$ cat config.mk
export PLATFORM = ihp-sg13g2
export DESIGN_NAME = syscall_reader
export DESIGN_NICKNAME = d
export VERILOG_FILES = /design/src/rtl/syscall_pkg.sv /design/src/rtl/ascii_digit_decode.sv /design/src/rtl/syscall_reader.sv
export SDC_FILE = /design/constraint.sdc
export NUM_CORES = 1
export LEC_CHECK = 0
export BUFFER_PORTS_ARGS = -buffer_cell sg13g2_buf_4
export CORE_MARGIN = 24
export CORE_UTILIZATION = 67
export DETAILED_ROUTE_END_ITERATION = 7
export PLACE_DENSITY = 0.95
export RECOVER_POWER = 25
export SLEW_MARGIN = 30
export SYNTH_ARGS = -nofsm -noshare
export SYNTH_HDL_FRONTEND = slang
export SYNTH_SLANG_ARGS = --single-unit
$ cat constraint.sdc
create_clock -name clk -period 7.2 [get_ports clk]
set_clock_uncertainty 0.2 [all_clocks]
set_input_delay 0.72 -clock clk [delete_from_list [all_inputs] [get_ports clk]]
set_output_delay 0.72 -clock clk [all_outputs]
set_load 0.01 [all_outputs]
$ cat src/rtl/syscall_pkg.sv
// Shared types and constants for the console-input syscall responder.
package syscall_pkg;

  typedef enum logic [2:0] {
    StIdle,
    StIntLead,
    StIntDig,
    StChar,
    StDone
  } state_e;

  localparam int unsigned READ_INT_CODE_DEFAULT  = 5;
  localparam int unsigned READ_CHAR_CODE_DEFAULT = 12;

  localparam logic [7:0] ASCII_NL    = 8'h0A;
  localparam logic [7:0] ASCII_SP    = 8'h20;
  localparam logic [7:0] ASCII_TAB   = 8'h09;
  localparam logic [7:0] ASCII_MINUS = 8'h2D;
  localparam logic [7:0] ASCII_ZERO  = 8'h30;
  localparam logic [7:0] ASCII_NINE  = 8'h39;

endpackage

$ cat src/rtl/ascii_digit_decode.sv
// Combinational ASCII decimal digit detector and value extractor.
module ascii_digit_decode
  import syscall_pkg::*;
#(
  parameter int unsigned CHAR_W = 8
) (
  input  logic [CHAR_W-1:0] ch,
  output logic              is_digit,
  output logic [3:0]        value
);

  // Classify the byte and strip the ASCII '0' offset when it is a digit.
  always_comb begin
    is_digit = (ch >= CHAR_W'(ASCII_ZERO)) && (ch <= CHAR_W'(ASCII_NINE));
    value    = is_digit ? 4'(ch - CHAR_W'(ASCII_ZERO)) : 4'd0;
  end

endmodule

$ cat src/rtl/syscall_reader.sv
// Syscall input responder: services read_int and read_char from a console byte stream,
// stalling the pipeline until a result is ready for $v0.
// Optional build macro: SYSCALL_READER_ECHO_EN adds an echo output stream of every
// accepted byte and gates InReady on EchoReady.
module syscall_reader
  import syscall_pkg::*;
#(
  parameter int unsigned WIDTH          = 32,
  parameter int unsigned CHAR_W         = 8,
  parameter int unsigned READ_INT_CODE  = READ_INT_CODE_DEFAULT,
  parameter int unsigned READ_CHAR_CODE = READ_CHAR_CODE_DEFAULT
) (
  input  logic              clk,
  input  logic              reset,
  input  logic              Syscall,
  input  logic [WIDTH-1:0]  V0,
  input  logic              InValid,
  input  logic [CHAR_W-1:0] InData,
  output logic              InReady,
  output logic              StallReq,
  output logic              WbValid,
  output logic [WIDTH-1:0]  WbData,
`ifdef SYSCALL_READER_ECHO_EN
  output logic              Overflow,
  output logic              EchoValid,
  output logic [CHAR_W-1:0] EchoData,
  input  logic              EchoReady
`else
  output logic              Overflow
`endif
);

  state_e           state_q;
  logic [WIDTH-1:0] acc_q;
  logic             neg_q;

  logic             trig_int;
  logic             trig_char;
  logic             busy;
  logic             xfer;
  logic             is_digit;
  logic [3:0]       dig_val;
  logic             is_blank;
  logic             is_nl;
  logic             is_minus;
  logic [WIDTH+3:0] mac;
  logic [WIDTH-1:0] int_result;

  ascii_digit_decode #(
    .CHAR_W (CHAR_W)
  ) u_digit (
    .ch       (InData),
    .is_digit (is_digit),
    .value    (dig_val)
  );

  // Trigger decode, stall request and input handshake.
  always_comb begin
    trig_int  = Syscall && (V0 == WIDTH'(READ_INT_CODE));
    trig_char = Syscall && (V0 == WIDTH'(READ_CHAR_CODE));
    busy      = (state_q == StIntLead) || (state_q == StIntDig) || (state_q == StChar);
    StallReq  = busy || ((state_q == StIdle) && (trig_int || trig_char));
`ifdef SYSCALL_READER_ECHO_EN
    InReady   = busy && EchoReady;
`else
    InReady   = busy;
`endif
    xfer      = InValid && InReady;
  end

`ifdef SYSCALL_READER_ECHO_EN
  // Echo mirrors every transfer, including bytes the parser throws away.
  always_comb begin
    EchoValid = xfer;
    EchoData  = InData;
  end
`endif

  // Byte classification and the decimal accumulate step (4 guard bits catch overflow).
  always_comb begin
    is_blank   = (InData == CHAR_W'(ASCII_SP)) || (InData == CHAR_W'(ASCII_TAB));
    is_nl      = (InData == CHAR_W'(ASCII_NL));
    is_minus   = (InData == CHAR_W'(ASCII_MINUS));
    mac        = ({4'b0000, acc_q} * (WIDTH + 4)'(10)) + (WIDTH + 4)'(dig_val);
    int_result = neg_q ? (WIDTH'(0) - acc_q) : acc_q;
  end

  // Main FSM with registered result, strobe and overflow flag.
  always_ff @(posedge clk or posedge reset) begin
    if (reset) begin
      state_q  <= StIdle;
      acc_q    <= '0;
      neg_q    <= 1'b0;
      WbValid  <= 1'b0;
      WbData   <= '0;
      Overflow <= 1'b0;
    end else begin
      WbValid <= 1'b0;
      unique case (state_q)
        StIdle: begin
          if (trig_int) begin
            state_q  <= StIntLead;
            acc_q    <= '0;
            neg_q    <= 1'b0;
            Overflow <= 1'b0;
          end else if (trig_char) begin
            state_q <= StChar;
          end
        end
        StIntLead: begin
          // Blanks and unrecognised bytes are consumed without effect.
          if (xfer && !is_blank) begin
            if (is_minus) begin
              neg_q   <= 1'b1;
              state_q <= StIntDig;
            end else if (is_digit) begin
              acc_q   <= WIDTH'(dig_val);
              state_q <= StIntDig;
            end else if (is_nl) begin
              WbData  <= '0;
              WbValid <= 1'b1;
              state_q <= StDone;
            end
          end
        end
        StIntDig: begin
          if (xfer) begin
            if (is_digit) begin
              acc_q <= mac[WIDTH-1:0];
              if (|mac[WIDTH+3:WIDTH]) begin
                Overflow <= 1'b1;
              end
            end else if (is_nl) begin
              WbData  <= int_result;
              WbValid <= 1'b1;
              state_q <= StDone;
            end
          end
        end
        StChar: begin
          if (xfer) begin
            WbData  <= WIDTH'(InData);
            WbValid <= 1'b1;
            state_q <= StDone;
          end
        end
        StDone: begin
          state_q <= StIdle;
        end
        default: begin
          state_q <= StIdle;
        end
      endcase
    end
  end

endmodule

# Yosys cells after proc, flatten, opt, wreduce, memory -nomap -nowiden
# Cells that the tools add are included.
dict set report word_totals {
  reg_bits 70
  wordCells 101
  output_inout_bits 36
}
dict set report op_classes {
  magnitude_cmp 2
  n_eq_ne 23
  n_reduce_logical 23
  add_sub_neg 3
  multipliers 1
  muxes 43
}
# op n
set op_table {}
lappend op_table {{2-to-1 mux 32 bit} 15}
lappend op_table {{case mux 32 bit (3 select lines)} 2}
lappend op_table {{adder 36 x 4 -> 36 bit} 1}
lappend op_table {{multiplier 32 x 3 -> 35 bit, second input constant} 1}
lappend op_table {{== test 32 x 3 -> 1 bit, second input constant} 1}
lappend op_table {{== test 32 x 4 -> 1 bit, second input constant} 1}
lappend op_table {{subtractor 1 x 32 -> 32 bit, first input constant} 1}
lappend op_table {{2-to-1 mux 3 bit} 9}
lappend op_table {{!= test 2 bit, second input constant} 11}
lappend op_table {{== test 8 x 4 -> 1 bit, second input constant} 2}
lappend op_table {{== test 8 x 6 -> 1 bit, second input constant} 2}
lappend op_table {{2-to-1 mux 1 bit} 12}
lappend op_table {{case mux 3 bit (4 select lines)} 1}
lappend op_table {{AND reduction 5 bit} 2}
lappend op_table {{AND reduction 9 bit} 1}
lappend op_table {{greater-or-equal comparator 8 x 6 -> 1 bit, second input constant} 1}
lappend op_table {{less-or-equal comparator 8 x 6 -> 1 bit, second input constant} 1}
lappend op_table {{AND reduction 7 bit} 1}
lappend op_table {{== test 3 x 2 -> 1 bit, second input constant} 2}
lappend op_table {{logical AND 1 bit} 6}
lappend op_table {{nonzero test 3 bit} 2}
lappend op_table {{logical OR 1 bit} 5}
lappend op_table {{2-to-1 mux 4 bit} 1}
lappend op_table {{!= test 2 x 1 -> 1 bit, second input constant} 2}
lappend op_table {{10 further kinds} 12}

# Depth between registers and ports, before layout
# Gate-level depths: netlist of the first run.
dict set report depth {
  depth_word 9
  ltp_mapped 17
  mapped_depth_nobuf 13
}

# By module
# A second synthesis of the first run with hierarchy kept.
dict set report unflattened {
  hier_cells 1213
  hier_area_um2 14767.4
}
# module area_each_um2 cells_per_inst instances seq_area_each_um2
set by_module_without_submodules {}
lappend by_module_without_submodules {syscall_reader 14644.0 1200 1 3429.2}
lappend by_module_without_submodules {ascii_digit_decode 123.4 13 1 0.0}

# Worst setup path before layout of the first run
# No wires, ideal clock.
dict set report synth_path {
  path_kind {input port to flip-flop}
  startpoint {input port InData[2]}
  endpoint {register acc_q[28]}
  path_slack_ns 4.055
  t_arrival_ns 2.817
  setup_time_ns 0.128
  cell_stages 17
  path_cell_list {buf_8 -> o21ai_1 -> and4_1 -> buf_8 -> and3_2 -> nand4_1 -> nor4_2 -> nand4_1 -> buf_4 -> nor3_2 -> nand3_1 -> or3_1 -> buf_4 -> nor4_2 -> nand2_2 -> xor2_1 -> o21ai_1}
}
dict set report synth_via {
  elab_chain_len 7
  word_cells_on_any_way 20
  cone_classes {2 x add/sub; 2 x order compare; 7 x eq/ne; 4 x mux; 5 x reduce/logical}
}
# element line_no
set synth_rtl {}
lappend synth_rtl {{start: declaration} syscall_reader.sv:18} ;# input logic [CHAR_W-1:0] InData,
lappend synth_rtl {{greater-or-equal comparator 8 x 6 -> 1 bit / less-or-equal comparator 8 x 6 -> 1 bit (equally long branches)} ascii_digit_decode.sv:14} ;# is_digit = (ch >= CHAR_W'(ASCII_ZERO)) && (ch <= CHAR_W'(ASCII_NINE));
lappend synth_rtl {{logical AND 1 bit} ascii_digit_decode.sv:14}
lappend synth_rtl {{2-to-1 mux 4 bit} ascii_digit_decode.sv:15} ;# value = is_digit ? 4'(ch - CHAR_W'(ASCII_ZERO)) : 4'd0;
lappend synth_rtl {{adder 36 x 4 -> 36 bit} syscall_reader.sv:84} ;# mac = ({4'b0000, acc_q} * (WIDTH + 4)'(10)) + (WIDTH + 4)'(dig_val);
lappend synth_rtl {{2-to-1 mux 32 bit} syscall_reader.sv:128} ;# if (is_digit) begin
lappend synth_rtl {{2-to-1 mux 32 bit} syscall_reader.sv:127} ;# if (xfer) begin
lappend synth_rtl {{case mux 32 bit (3 select lines)} syscall_reader.sv:99} ;# unique case (state_q)
lappend synth_rtl {{end signal: assignment} syscall_reader.sv:117} ;# acc_q <= WIDTH'(dig_val);
lappend synth_rtl {{end signal: assignment} syscall_reader.sv:129} ;# acc_q <= mac[WIDTH-1:0];
lappend synth_rtl {{end: declaration} syscall_reader.sv:34} ;# logic [WIDTH-1:0] acc_q;
# Parallel ways exist; a longest one is shown, timed or not. The select of a mux whose other input is x is not followed.
# A chain may end at the register's enable or synchronous reset.

# Worst setup path in the final report of the first run
dict set report layout_path {
  startpoint {register acc_q[5]}
  endpoint {register acc_q[31]}
}
dict set report layout_via {
  elab_chain_len 5
}
# element line_no
set layout_rtl {}
lappend layout_rtl {{multiplier 32 x 3 -> 35 bit} syscall_reader.sv:84}
lappend layout_rtl {{adder 36 x 4 -> 36 bit} syscall_reader.sv:84}
lappend layout_rtl {{2-to-1 mux 32 bit} syscall_reader.sv:128}
lappend layout_rtl {{2-to-1 mux 32 bit} syscall_reader.sv:127}
lappend layout_rtl {{case mux 32 bit (3 select lines)} syscall_reader.sv:99}
# No other way between the ends. The select of a mux whose other input is x is not followed.

==> results of run 1 <==
-- per-stage QoR --
stage               power (W)  setup slack, ns
global placement      0.00121             3.82
finish                0.00174             3.67
CTS                   0.00173             3.78
floorplan             0.00114             4.05
detailed placement    0.00123             3.65
global route          0.00182             3.39
-- power groups by stage --
stage                     Combinational, W  Sequential [W]  Clock [W]
after floorplan                   0.000547        0.000591          0
after global routing              0.000699        0.000613   0.000506
after global placement            0.000601        0.000611          0
after CTS                         0.000629        0.000608   0.000491
final                             0.000644        0.000609   0.000488
after detailed placement          0.000621        0.000612          0
-- per-layer routing --
metal	vias to the layer above	wire [um]	share of wire (%)
Metal1	4210	-	-
Metal2	4050	16800	51
Metal3	628	12700	38
Metal5	-	70	0.21
Metal4	10	3600	11
-- worst paths after layout --
check,end,from
worst max-delay path,acc_q[31],acc_q[5]
worst min-delay path,WbData[31],WbData[31]
worst max register to register,acc_q[31],acc_q[5]
worst min register to register,WbData[31],WbData[31]
max in group asynchronous,WbData[12],reset
min in group asynchronous,WbData[1],reset
-- cell type report --
type / count / area [um^2]
sequential: 70 / 3430
clock inverter: 10 / 54.4
inverter: 48 / 261
clock buffer: 17 / 749
timing repair buffer: 193 / 1970
fill: 821 / 4530
multi-input combinational: 924 / 9340
-- Yosys cell counts, drive strengths merged --
cell    count  area, um^2
o21ai     146        1320
nand2     144        1050
buf       113        1170
xnor2     101        1470
nor2       85         624
dfrbpq     70        3430
nor3       61         575
a21oi      51         463
inv        48         261
a21o       38         483
nand3      32         290
nand2b     29         263
nor4       29         337
nor2b      28         254
xor2       27         392
a22oi      26         282
or2        25         227
a221oi     23         334
and2       20         181
or3        19         241
or4        11         160
nand4       9        98.0
and4        6        87.1
mux2        6         109
nand3b      6        76.2
and3        2        25.4
-- registers in the layout, indices dropped and copies added, names as in the netlist --
register  cells
WbValid       1
Overflow      1
neg_q         1
WbData       32
acc_q        32
state_q       3
-- worst register-to-register path, stage delays in order (launching register included) --
cell and delay, ns:
dfrbpq_1 0.25, buf_1 0.18, buf_1 0.19, xnor2_1 0.24, nor2_1 0.10, nor2_1 0.10
o21ai_1 0.17, a221oi_1 0.46, o21ai_1 0.20, xnor2_1 0.23, nor2b_1 0.19, nand3b_1 0.24
or4_1 0.32, nor3_2 0.14, xnor2_1 0.10, o21ai_1 0.11
-- cell families after synthesis --
group / Yosys count
and+or+nand+nor: 506
AOI/OAI and AO/OA: 284
buffers and inverters: 161
xor gates and xnor gates: 128
DFF: 70
muxes: 6
==> metrics, run 1 <==
R2R setup slack=3.67 ns; setup violators final=0; Pint=0.00116 W; r2r worst-path depth=15; Tap Cells=0; Hold Buf Count CTS=0; GRT Max-Usage Layer=Metal2; pwr dens=110 mW/mm^2; postcts setup bufs=0; LEAKAGE=between 400 and 500 nW; logic gate share of total power=37.0%; Design Area, Final=0.0158 mm^2; TritonCTS clock tree=done; Crit. End Element=flip-flop; P_sw=0.000584 W; Metal3 Track Usage GR=between 10% and 20%; cts repair resizes=0; Worst Hold Class=reg2reg; RSZ-0062 raised after global routing=no; Metal2 GRT Util=between 30% and 40%; Compound-Gate Fraction of Synth Area=20.3%; Crit path depth=15; Seq cells post-synth=70; simple-gate share of the synthesized area=around a third; H-tree Lvls=4; syn nets=approximately 1200; gr usage total=a little under an eighth; FP Rows=37; clk sinks=70; ANT cells=0; drt initial violations=1064; Final Instance Count excl. Fillers=between 1000 and 1500; clock slew at the register clock pins of the worst setup and hold paths=0.03 ns; NumNets Final=~1300; routability congestion estimate=0.479; Setup Total Neg Slack=0 ns; Startpoint Class=flip-flop; Critical path buffers and inverters=2; first-pass GRT wire length=52200 um; share of cells above drive strength 1=8.24%; Max VDD drop=2.62 mV; Vias/cell=7.05; utilization after layout=77.7%; CTS buffer count=17; commonest non-fill, non-tap cell in the layout=o21ai_1; commonest cells after routing, fill and taps aside=146 x o21ai_1, 143 x nand2_1, 114 x buf_1; final WL=33100 um; pin count of the biggest net entering global routing=17; max-slew violation count=0; I/O Buffers=79; xor-xnor portion of the synthesized cell area=between 10% and 20%; die footprint=0.0375 mm^2; Final Hold Viols=0; Core Area=~0.020 mm^2; sw frac=33.5%; total gr overflow=0; initial antenna violation count=0; Worst-Skew Late Latency=around 0.3 ns; DR DRC count=0; CP Max Fanout=8; initial core utilization=69.8%; CP Data Required Time=about 7.2 ns; Hold Path Depth=2; Syn Area/Cell=12.3 um^2; Cells after DPL=1235; failing checks=fanout limit; DR pass1 iterations=6; Ys Warns=1; post-layout min period=3.53 ns; hold_ws=a little over 0.08 ns; slowest cell on the critical path=a221oi_1; vias in the first global route=between 8000 and 9000; Final ANT Viol Nets=0; root buf cell=buf_8; Crit Path Class=reg2reg; Clock Tree Buf Depth=2; Area Growth Syn to Fin=11.3%; Cell Chain, Critical Path=buf_1 > buf_1 > xnor2_1 > nor2_1 > nor2_1 > o21ai_1 > a221oi_1 > o21ai_1 > xnor2_1 > nor2b_1 > nand3b_1 > or4_1 > nor3_2 > xnor2_1 > o21ai_1; Cell Area, Placed=0.0150 mm^2; Die H=194 um; I/O Pins=80; max_slew headroom=74.6%; slowest stage delay, CP=0.46 ns; Post-DP HPWL=25000 um; sequential share of the synthesized area=24.2%; max_cap viols=0; mux share of post-synthesis cell area=0.767%; CP top delay family=simple AND/OR/NAND/NOR gates; period utilization=49.0%; Yosys cell types=34; max-fanout violation count=1; status=complete, but fails checks; Worst Path Arrival=3.49 ns; cell count after synthesis=~1200; worst slew pin tran=between 0.6 and 0.7 ns; Clock Power Share=28.0%; fmax=284 MHz; DR vias=8898; Metal4 usage=1.13%; WL per Instance=26.3 um; part of the power in registers=35.0%; largest family of logic cells by synthesized area=simple AND/OR/NAND/NOR gates; Die W=194 um; Cell Area, Synth=between 0.01 and 0.015 mm^2
(Power assumes the default switching activity.)
==> inputs of run 2 (changes only) <==
--- a/config.mk
+++ b/config.mk
@@ -5,11 +5,12 @@
 export SDC_FILE = /design/constraint.sdc
 export NUM_CORES = 1
 export LEC_CHECK = 0
+export ABC_AREA = 1
 export BUFFER_PORTS_ARGS = -buffer_cell sg13g2_buf_4
 export CORE_MARGIN = 24
-export CORE_UTILIZATION = 67
+export CORE_UTILIZATION = 61
 export DETAILED_ROUTE_END_ITERATION = 7
-export PLACE_DENSITY = 0.95
+export PLACE_DENSITY = 0.89
 export RECOVER_POWER = 25
 export SLEW_MARGIN = 30
 export SYNTH_ARGS = -nofsm -noshare
==> constraint.sdc (replaced) <==
create_clock -name clk -period 3.35 [get_ports clk]
set_clock_uncertainty 0.2 [all_clocks]
set_input_delay 0.335 -clock clk [delete_from_list [all_inputs] [get_ports clk]]
set_output_delay 0.335 -clock clk [all_outputs]
set_load 0.01 [all_outputs]
==> run 2 against run 1 <==
The run still ends with fanout limit unresolved. Utilization decreased by 4.4 points. Global-route usage decreased by 1.6 points. Final cell count decreased by 9.9%. Combinational power increased by 99%. Worst setup slack got worse by 3.5 ns. Critical endpoint is now WbData[30].
==> metrics, run 2 <==
fillers=920; first-pass GRT wire length=41400 um; DR pass1 iterations=5; Tap Cells=0; vias in the first global route=approximately 6700; CP Max Fanout=5; Cell Area, Synth=0.0117 mm^2; Syn Area/Cell=~12 um^2; utilization after layout=73.3%; most frequent cell after synthesis=nand2_1; Synth top cells by count=182 x nand2_1, 133 x inv_1, 117 x nor2_1, 96 x o21ai_1, 76 x nand3_1; Post-DP HPWL=21100 um; DR DRC count=0; DR vias=6919; TritonCTS clock tree=done; initial antenna violation count=0; post-layout min period=about 3.1 ns; sequential share of the synthesized area=approximately 29%; LEAKAGE=375 nW; H-tree Lvls=4; final WL=26300 um; multi-input logic area=between 0.007 and 0.008 mm^2; share of cells above drive strength 1=14.2%; root buf cell=buf_4; Final ANT Viol Nets=0; FP Rows=35; Vias/cell=6.09; Max VDD drop=4.39 mV; hold_ws=0.0617 ns; pin count of the biggest net entering global routing=17; setup violators final=0; r2r worst-path depth=25; max_slew headroom=between 80% and 90%; commonest cells after routing, fill and taps aside=171 x nand2_1, 141 x inv_1, 113 x nor2_1; Yosys cell types=34; I/O Pins=80; max-fanout violation count=1; Seq cells post-synth=70; pwr dens=255 mW/mm^2; CP Data Required Time=around 3.4 ns; max-slew violation count=0; Ys Warns=1; routability congestion estimate=around 0.53; clock slew at the register clock pins of the worst setup and hold paths=roughly 0.030 ns; Storage cell area=0.00344 mm^2; die footprint=0.0348 mm^2; Worst R2R Start=acc_q[2]; syn nets=1060; Core Area=0.0183 mm^2; synth top area cells=dfrbpq_1 29%, nand2_1 11%, o21ai_1 7.4%; status=complete, but fails checks; Crit Path Class=reg2reg; largest registers=WbData x32, acc_q x32, state_q x3; period utilization=93.7%; Crit. End Element=flip-flop; R2R setup slack=about 0.21 ns; Startpoint Class=flip-flop; failing checks=fanout limit; ANT cells=0; post-synth top area share=29.3%; Die W=186 um; WL per Instance=around 23 um; post-synth top area cell=dfrbpq_1; clk sinks=70; commonest non-fill, non-tap cell in the layout=nand2_1; cell count after synthesis=approximately 1000; NumNets Final=around 1200; gr usage total=10.3%; Clock Tree Buf Depth=2; max_cap viols=0; ys flop type=dfrbpq_1; Critical Path End=WbData[30]; Worst Hold Class=in2reg; Final Hold Viols=0; Die H=186 um; Reg2Reg Capture Point=WbData[30]; Area Growth Syn to Fin=14.6%; CP startpoint=acc_q[2]; Worst-Skew Late Latency=0.34 ns; fmax=318 MHz; initial core utilization=63.9%; worst slew pin tran=0.431 ns; CTS buffer count=17; Worst Path Arrival=3.16 ns; drt initial violations=519; I/O Buffers=79; total gr overflow=0
run 2: cell type report:
class | instances | area share (%)
repair buffers | 137 | 11.8
inverters | 139 | 5.78
clock buffers | 17 | 2.92
multi-input cells | 764 | 53.4
clock inverters | 10 | 0.406
flip-flops and latches | 70 | 25.7
run 2: timing repair:
| action | CTS | global route |
|---|---|---|
| resized for setup | 0 | 29 |
| setup buffers | 0 | 18 |
| endpoints found under the setup margin | 0 | 14 |
| hold buffers | 1 | 0 |
| hold endpoints to repair | 1 | 0 |
run 2: through the flow:
| step | instances | setup TNS [ns] | worst slack, ns | total power [W] | cell area, um^2 |
|---|---|---|---|---|---|
| after detailed placement | 1091 | 0 | 0.113 | 0.00276 | 12700 |
| after CTS | 1119 | 0 | 0.0939 | 0.00338 | 13200 |
| after global placement | 1091 | 0 | 0.256 | 0.00273 | 12700 |
| final | 1137 | 0 | 0.209 | 0.00342 | 13400 |
| after global routing | 1137 | -0.0887 | -0.0383 | 0.00363 | 13400 |
| after floorplan | 1016 | 0 | 0.416 | 0.00229 | 11700 |
run 2: how the worst min path moves through the flow:
| stage | from | endpoint | slack (ns) | cells past startpoint |
|---|---|---|---|---|
| 2_1_floorplan | acc_q[30] | acc_q[30] | 0.09 | 2 |
| 3_3_place_gp | WbData[13] | WbData[13] | 0.08 | 2 |
| 3_5_place_dp | WbData[26] | WbData[26] | 0.09 | 2 |
| 4_1_cts | InData[2] | acc_q[2] | 0.05 | 3 |
| 5_1_grt | InData[2] | acc_q[2] | 0.05 | 3 |
| 6_report | InData[2] | acc_q[2] | 0.06 | 3 |
run 2: kinds of logic after synthesis:
| kind of cell | share of synthesized area [%] |
|---|---|
| XOR/XNOR | 8.19 |
| multiplexers | 0.776 |
| buffers and inverters | 10.2 |
| AND/OR/NAND/NOR | 36.9 |
| flip-flops | 29.3 |
| AO/OA/AOI/OAI | 14.6 |
run 2: worst max-delay path, stage by stage (launching register included):
cell,delay [ns]
dfrbpq_2,0.22
nor2_2,0.09
nand3_1,0.14
nor2_1,0.11
inv_1,0.07
nor2_1,0.10
inv_1,0.06
nor2_1,0.08
inv_1,0.07
nor2_2,0.10
nand2_1,0.11
nor4_2,0.20
nand2_2,0.08
nor2_1,0.10
inv_1,0.07
nor2_2,0.08
inv_2,0.06
nor3_2,0.09
inv_1,0.09
nor4_2,0.19
nand3_1,0.23
buf_1,0.12
o21ai_1,0.11
o21ai_1,0.08
a21oi_1,0.10
a21o_1,0.09
run 2: layer usage:
metal	vias up	track usage [%]	wire, um
Metal5	-	0	0
Metal4	0	0.156	1240
Metal3	229	15.8	11200
Metal1	3598	-	-
Metal2	3092	26.2	13800
run 2: where the power goes:
group          switching [W]  internal [W]  total (W)
Sequential         0.0000946       0.00142    0.00152
Clock               0.000254      0.000369   0.000623
Combinational       0.000732      0.000545    0.00128
Total                0.00108       0.00234    0.00342
